`config.mk`:
```
export PLATFORM = ihp-sg13g2
export DESIGN_NAME = ias_exec_responder_flat
export DESIGN_NICKNAME = d
export VERILOG_FILES = /design/src/rtl/ias_exec_responder_if.sv /design/src/rtl/ias_exec_responder.sv /design/src/flat_wrapper.sv
export SDC_FILE = /design/constraint.sdc
export NUM_CORES = 2
export LEC_CHECK = 0
export BUFFER_PORTS_ARGS = -buffer_cell sg13g2_buf_2
export CAP_MARGIN = 20
export CORE_MARGIN = 17
export CORE_UTILIZATION = 55
export CTS_CLUSTER_SIZE = 5
export DETAILED_ROUTE_END_ITERATION = 10
export HOLD_SLACK_MARGIN = 0.06
export MAX_ROUTING_LAYER = Metal4
export PLACE_DENSITY = 0.71
export SYNTH_ARGS = -nofsm -noshare
export SYNTH_HDL_FRONTEND = slang
export SYNTH_SLANG_ARGS = --single-unit
```
`constraint.sdc`:
```
create_clock -name clk -period 3.7 [get_ports clk]
set_clock_uncertainty 0.15 [all_clocks]
set_input_delay 0 -clock clk [delete_from_list [all_inputs] [get_ports clk]]
set_output_delay 0 -clock clk [all_outputs]
set_load 0.02 [all_outputs]
```
`src/rtl/ias_exec_responder_if.sv`:
```
// rtl/ias_exec_responder_if.sv - command/response bundle between a sequencer and ias_exec_responder
interface ias_exec_responder_if #(
  parameter int DATA_W = 8,
  parameter int ADDR_W = 8
);
  logic              cmd_valid;
  logic              cmd_ready;
  logic [7:0]        opcode;
  logic [ADDR_W-1:0] address;
  logic [DATA_W-1:0] data_in;
  logic              rsp_valid;
  logic              rsp_ready;
  logic              rsp_error;
  logic [DATA_W-1:0] data_out;
  logic              carry;

  modport master (
    output cmd_valid, opcode, address, data_in, rsp_ready,
    input  cmd_ready, rsp_valid, rsp_error, data_out, carry
  );

  modport slave (
    input  cmd_valid, opcode, address, data_in, rsp_ready,
    output cmd_ready, rsp_valid, rsp_error, data_out, carry
  );
endinterface

```
`src/rtl/ias_exec_responder.sv`:
```
// rtl/ias_exec_responder.sv - IAS instruction responder: accumulator, word memory, cmd/rsp handshake
// Define IAS_EXEC_SATURATE_EN to clamp ADD/SUB results instead of wrapping.
module ias_exec_responder #(
  parameter int DATA_W = 8,
  parameter int ADDR_W = 8
) (
  input logic                 clk,
  input logic                 reset,
  ias_exec_responder_if.slave bus
);

  localparam logic [2:0] S_IDLE       = 3'd0;
  localparam logic [2:0] S_DECODE     = 3'd1;
  localparam logic [2:0] S_EXECUTE    = 3'd2;
  localparam logic [2:0] S_WRITE_BACK = 3'd3;
  localparam logic [2:0] S_RESPOND    = 3'd4;

  localparam logic [7:0] OP_LOAD     = 8'd1;
  localparam logic [7:0] OP_STORE    = 8'd2;
  localparam logic [7:0] OP_ADD      = 8'd3;
  localparam logic [7:0] OP_SUB      = 8'd4;
  localparam logic [7:0] OP_CLEAR_AC = 8'd5;
  localparam logic [7:0] OP_STORE_AC = 8'd6;

  logic [2:0]        state;
  logic [7:0]        ir;
  logic [ADDR_W-1:0] mar;
  logic [DATA_W-1:0] mbr;
  logic [DATA_W-1:0] mdr;
  logic [DATA_W-1:0] ac;
  logic              carry_q;
  logic              rsp_error_q;
  logic [DATA_W-1:0] mem [2**ADDR_W];

  logic              legal_op;
  logic [DATA_W:0]   add_sum;
  logic [DATA_W:0]   sub_diff;

  assign legal_op = (ir >= OP_LOAD) && (ir <= OP_STORE_AC);
  assign add_sum  = {1'b0, ac} + {1'b0, mdr};
  // Top bit of the widened difference is the borrow (mdr > ac).
  assign sub_diff = {1'b0, ac} - {1'b0, mdr};

  always_ff @(posedge clk or posedge reset) begin
    if (reset) begin
      state       <= S_IDLE;
      ir          <= '0;
      mar         <= '0;
      mbr         <= '0;
      ac          <= '0;
      carry_q     <= 1'b0;
      rsp_error_q <= 1'b0;
    end else begin
      case (state)
        S_IDLE: begin
          if (bus.cmd_valid) begin
            ir          <= bus.opcode;
            mar         <= bus.address;
            mbr         <= bus.data_in;
            rsp_error_q <= 1'b0;
            state       <= S_DECODE;
          end
        end
        S_DECODE: begin
          if (legal_op) begin
            state <= S_EXECUTE;
          end else begin
            rsp_error_q <= 1'b1;
            state       <= S_RESPOND;
          end
        end
        S_EXECUTE: state <= S_WRITE_BACK;
        S_WRITE_BACK: begin
          case (ir)
            OP_LOAD: ac <= mdr;
            OP_ADD: begin
              carry_q <= add_sum[DATA_W];
`ifdef IAS_EXEC_SATURATE_EN
              ac <= add_sum[DATA_W] ? {DATA_W{1'b1}} : add_sum[DATA_W-1:0];
`else
              ac <= add_sum[DATA_W-1:0];
`endif
            end
            OP_SUB: begin
              carry_q <= sub_diff[DATA_W];
`ifdef IAS_EXEC_SATURATE_EN
              ac <= sub_diff[DATA_W] ? '0 : sub_diff[DATA_W-1:0];
`else
              ac <= sub_diff[DATA_W-1:0];
`endif
            end
            OP_CLEAR_AC: begin
              ac      <= '0;
              carry_q <= 1'b0;
            end
            default: ;
          endcase
          state <= S_RESPOND;
        end
        S_RESPOND: begin
          if (bus.rsp_ready) state <= S_IDLE;
        end
        default: state <= S_IDLE;
      endcase
    end
  end

  // Memory is deliberately not reset; an async reset moves state off
  // WRITE_BACK so a dropped command never reaches the write below.
  always_ff @(posedge clk) begin
    if (state == S_EXECUTE) mdr <= mem[mar];
    if (state == S_WRITE_BACK) begin
      if (ir == OP_STORE)    mem[mar] <= mbr;
      if (ir == OP_STORE_AC) mem[mar] <= ac;
    end
  end

  assign bus.cmd_ready = (state == S_IDLE);
  assign bus.rsp_valid = (state == S_RESPOND);
  assign bus.rsp_error = rsp_error_q;
  assign bus.data_out  = ac;
  assign bus.carry     = carry_q;

endmodule

```
`src/flat_wrapper.sv`:
```
// flat-port wrapper written by rule: the top's interface ports become plain ports
module ias_exec_responder_flat 
#(
  parameter int DATA_W = 8,
  parameter int ADDR_W = 8
)
  (clk, reset, bus_cmd_valid, bus_opcode, bus_address, bus_data_in, bus_rsp_ready, bus_cmd_ready, bus_rsp_valid, bus_rsp_error, bus_data_out, bus_carry);
  ias_exec_responder_if #(.DATA_W(DATA_W), .ADDR_W(ADDR_W)) bus_i ();
  input logic clk;
  input logic reset;
  input wire logic [$bits(bus_i.cmd_valid)-1:0] bus_cmd_valid;
  input wire logic [$bits(bus_i.opcode)-1:0] bus_opcode;
  input wire logic [$bits(bus_i.address)-1:0] bus_address;
  input wire logic [$bits(bus_i.data_in)-1:0] bus_data_in;
  input wire logic [$bits(bus_i.rsp_ready)-1:0] bus_rsp_ready;
  output wire logic [$bits(bus_i.cmd_ready)-1:0] bus_cmd_ready;
  output wire logic [$bits(bus_i.rsp_valid)-1:0] bus_rsp_valid;
  output wire logic [$bits(bus_i.rsp_error)-1:0] bus_rsp_error;
  output wire logic [$bits(bus_i.data_out)-1:0] bus_data_out;
  output wire logic [$bits(bus_i.carry)-1:0] bus_carry;
  assign bus_i.cmd_valid = bus_cmd_valid;
  assign bus_i.opcode = bus_opcode;
  assign bus_i.address = bus_address;
  assign bus_i.data_in = bus_data_in;
  assign bus_i.rsp_ready = bus_rsp_ready;
  assign bus_cmd_ready = bus_i.cmd_ready;
  assign bus_rsp_valid = bus_i.rsp_valid;
  assign bus_rsp_error = bus_i.rsp_error;
  assign bus_data_out = bus_i.data_out;
  assign bus_carry = bus_i.carry;
  ias_exec_responder #(.DATA_W(DATA_W), .ADDR_W(ADDR_W)) u_core (.clk(clk), .reset(reset), .bus(bus_i));
endmodule
```
==> flow_summary.toml <==
[finish]
seqCellArea_sq_mm = 0.1025
multi_input_area_sq_mm = 0.06546
drive_gt1_frac = 0.08000
final_nets = 11700
utilization = 0.6321
stdcell_count = 11701
nFillCells = 15890
area_growth_pct = 14.00

[pwr]
pwr-share-clk = 0.379
p_leak_nw = 9572
power_mw = 76.62
netSwitchingPower_mw = 16.59
powerDensity_mw_per_mm2 = 350.7
vdd_drop_max_v = 0.02037
power_frac_comb = 0.214
switching_share = 0.2166
p_int_mw = 60.02
power.share.sequential = 0.407

[critical_path]
r2r_cells = 12
timing.rr.start = "u_core.ir[4]"
cp_max_fo = 8
endpoint_kind = "flip-flop"
cp_data_arrival_time_ns = 3.25
crit_required_ns = 3.89
critPathLaunchType = "flip-flop"
rr_endpoint = "u_core.mem[47][2]"
ff2ff_setup_slack_ns = 0.64
path_class = "flip-flop to flip-flop"

[floorplan]
die_area_sq_mm = 0.3898
ios = 40
start_util = 0.5545
tapCellCount = 0
die-width_um = 624.3
die_h_um = 624.3
core_area_sq_mm = 0.3456
placementRows = 155

[clock_network]
clockBufferDepth = 4
clk_latency_ns = 0.48
cts_max_level = 6
clkTransAtPathRegs_ns = 0.02
cts_setup_buffers = 0
cts_sinks = 2093
cts_tree = "built"
cts-root-buf = "buf_16"
numCtsBuffers = 500

[synth]
synthMuxAreaShare = 0.1238
ys_types = 40
syn_avg_cell_area_sq_um = 21.74
syn_area_sq_mm = 0.1917
synth_top_cell_area_share = 0.5350
synth-seq-cells = 2093
synth_xor_area_frac = 0.0009089
synth_common_cells = "nand2_1, dfrbpq_1, o21ai_1, mux4_1, buf_4"
syn-instance-count = 8814
synth_sequential_area_ratio = 0.5350
synth_area_leaders = "dfrbpq_1, mux4_1, o21ai_1, nand2_1, buf_16"
synth_ff_type = "dfrbpq_1"
yosysWarnings = 1
synth_comb_area_leader = "multiplexers"
yosysTopAreaCell = "dfrbpq_1"
yosysMostFrequentCell = "nand2_1"
synthSimpleGateAreaFrac = 0.1072
synth_compound_area_frac = 0.1096

[placed_design]
hpwl_mm = 291.4
dp.cells = 11106
portBuffers = 39
gp_congestion = 0.6068

[sta]
final_max_slew_viol_count = 0
drv_fanout = 1
holdWs_ns = 0.1295
max_freq_ghz = 0.3266
finalCritPeriodShare = 0.8274
hold_violations = 0
fin_crit_ns = 3.061
setup_viol = 0
tightest_slew_ns = 0.8134
relSlewSlack = 0.6756
rsz0062_at_grt = "false"
fin_setup_tns_ns = 0

[drt]
drt_iter0_drc = 4815
vias = 74040
routed_wl_mm = 389.1
route.detailed.drc = 0
ant_nets = 0
firstDrtPassIters = 5
wl_metal2_mm = 198.6
dr_wl_metal4_mm = 18.34
dr_wl_metal3_mm = 172.2
post_drt_wl_per_cell_um = 33.25
via_per_inst = 6.328

[global_route]
gr-total-overflow = 0
grt_antenna_before_repair = 2
grt_pass1_vias = 73696
grt_max_degree = 17
track_usage = 0.1721
grt_pass1_wl_mm = 576.2

[run_status]
outcome = "finished, violations left"
failed_checks = "max-fanout violations"

[worst_hold_path]
hold_end = "u_core.mem[183][0]"
hp-start = "u_core.mem[183][0]"
min_path_type = "flip-flop to flip-flop"
hold_depth = 2

[flow_run]
max-cap-violations = 0
[kinds of logic after synthesis]
logic type | after synthesis
xor+xnor | 12
flops | 2093
compound gates | 2276
other cells | 1
simple gates | 2666
buf+inv | 1099
mux | 667
[layer usage]
metal / global-route usage / part of all wire
Metal2: 0.3032 / 0.51
Metal3: 0.2018 / 0.44
Metal4: 0.004298 / 0.047
Metal5: - / 0
[power by group through the flow]
stage / sequential, mW / combinational (mW) / clock (mW)
2_1_floorplan: 31.2 / 16.5 / 0
3_3_place_gp: 31.4 / 16.0 / 0
3_5_place_dp: 31.4 / 16.1 / 0
4_1_cts: 31.2 / 16.2 / 29.0
5_1_grt: 31.2 / 17.1 / 30.0
6_report: 31.2 / 16.4 / 29.1
[through the flow]
step | instance area (sq um) | setup WS [ns]
2_1_floorplan | 206600 | 1.903
3_3_place_gp | 193400 | 0.7447
3_5_place_dp | 193400 | 0.6805
4_1_cts | 218500 | 0.6311
5_1_grt | 218500 | 0.4190
6_report | 218500 | 0.6386
[layout by cell type, fill, tap and decap left out, types with 85 or more instances in the layout]
cell type and count:
mux4_1 582, mux2_1 85, o21ai_1 2085, tiehi 2056, buf_1 1095, dfrbpq_1 2093
nand2_2 151, buf_2 173, buf_16 529, nand2_1 2229, a22oi_1 99
[timing repair]
| item | CTS | global route |
|---|---|---|
| endpoints found under the hold margin | 50 | 0 |
| hold buffers | 64 | 0 |
| resized for setup | 0 | 0 |
[flip-flops by register name (all words and copies together), names as in the netlist]
register              count
u_core.mar                8
u_core.bus.carry          1
u_core.mdr                8
u_core.bus.data_out       8
u_core.ir                 8
u_core.bus.rsp_error      1
u_core.mbr                8
u_core.state              3
u_core.mem             2048
[worst max-delay path by stage]
stage	start	end	slack, ns	cells past startpoint
2_1_floorplan	u_core.mar[0]	u_core.mdr[4]	1.90	10
3_3_place_gp	u_core.ir[3]	u_core.mem[45][2]	0.74	12
3_5_place_dp	u_core.ir[3]	u_core.mem[47][2]	0.68	12
4_1_cts	u_core.ir[4]	u_core.mem[84][1]	0.63	11
5_1_grt	u_core.ir[4]	u_core.mem[87][1]	0.42	11
6_report	u_core.ir[4]	u_core.mem[47][2]	0.64	12
[area by class of cell]
| cell class | count | share of cell area |
|---|---|---|
| flip-flops and latches | 2093 | 0.4693 |
| multi-input cells | 5621 | 0.2996 |
| clock buffers | 529 | 0.1098 |
| tie cells | 2056 | 0.06830 |
| repair buffers | 1379 | 0.05230 |
| inverters | 21 | 0.0005979 |
| clock inverters | 1 | 0.00003322 |
| diodes | 1 | 0.00002491 |
[critical path, stage by stage, from the launching register on]
cell and delay (ns):
dfrbpq_1 0.18, or4_1 0.26, nor2_2 0.12, nand4_1 0.37, inv_8 0.06, nand2_2 0.12, buf_1 0.22, a21oi_2 0.51
buf_8 0.23, buf_1 0.20, buf_2 0.18, buf_1 0.20, o21ai_1 0.11
(Power assumes the default switching activity.)
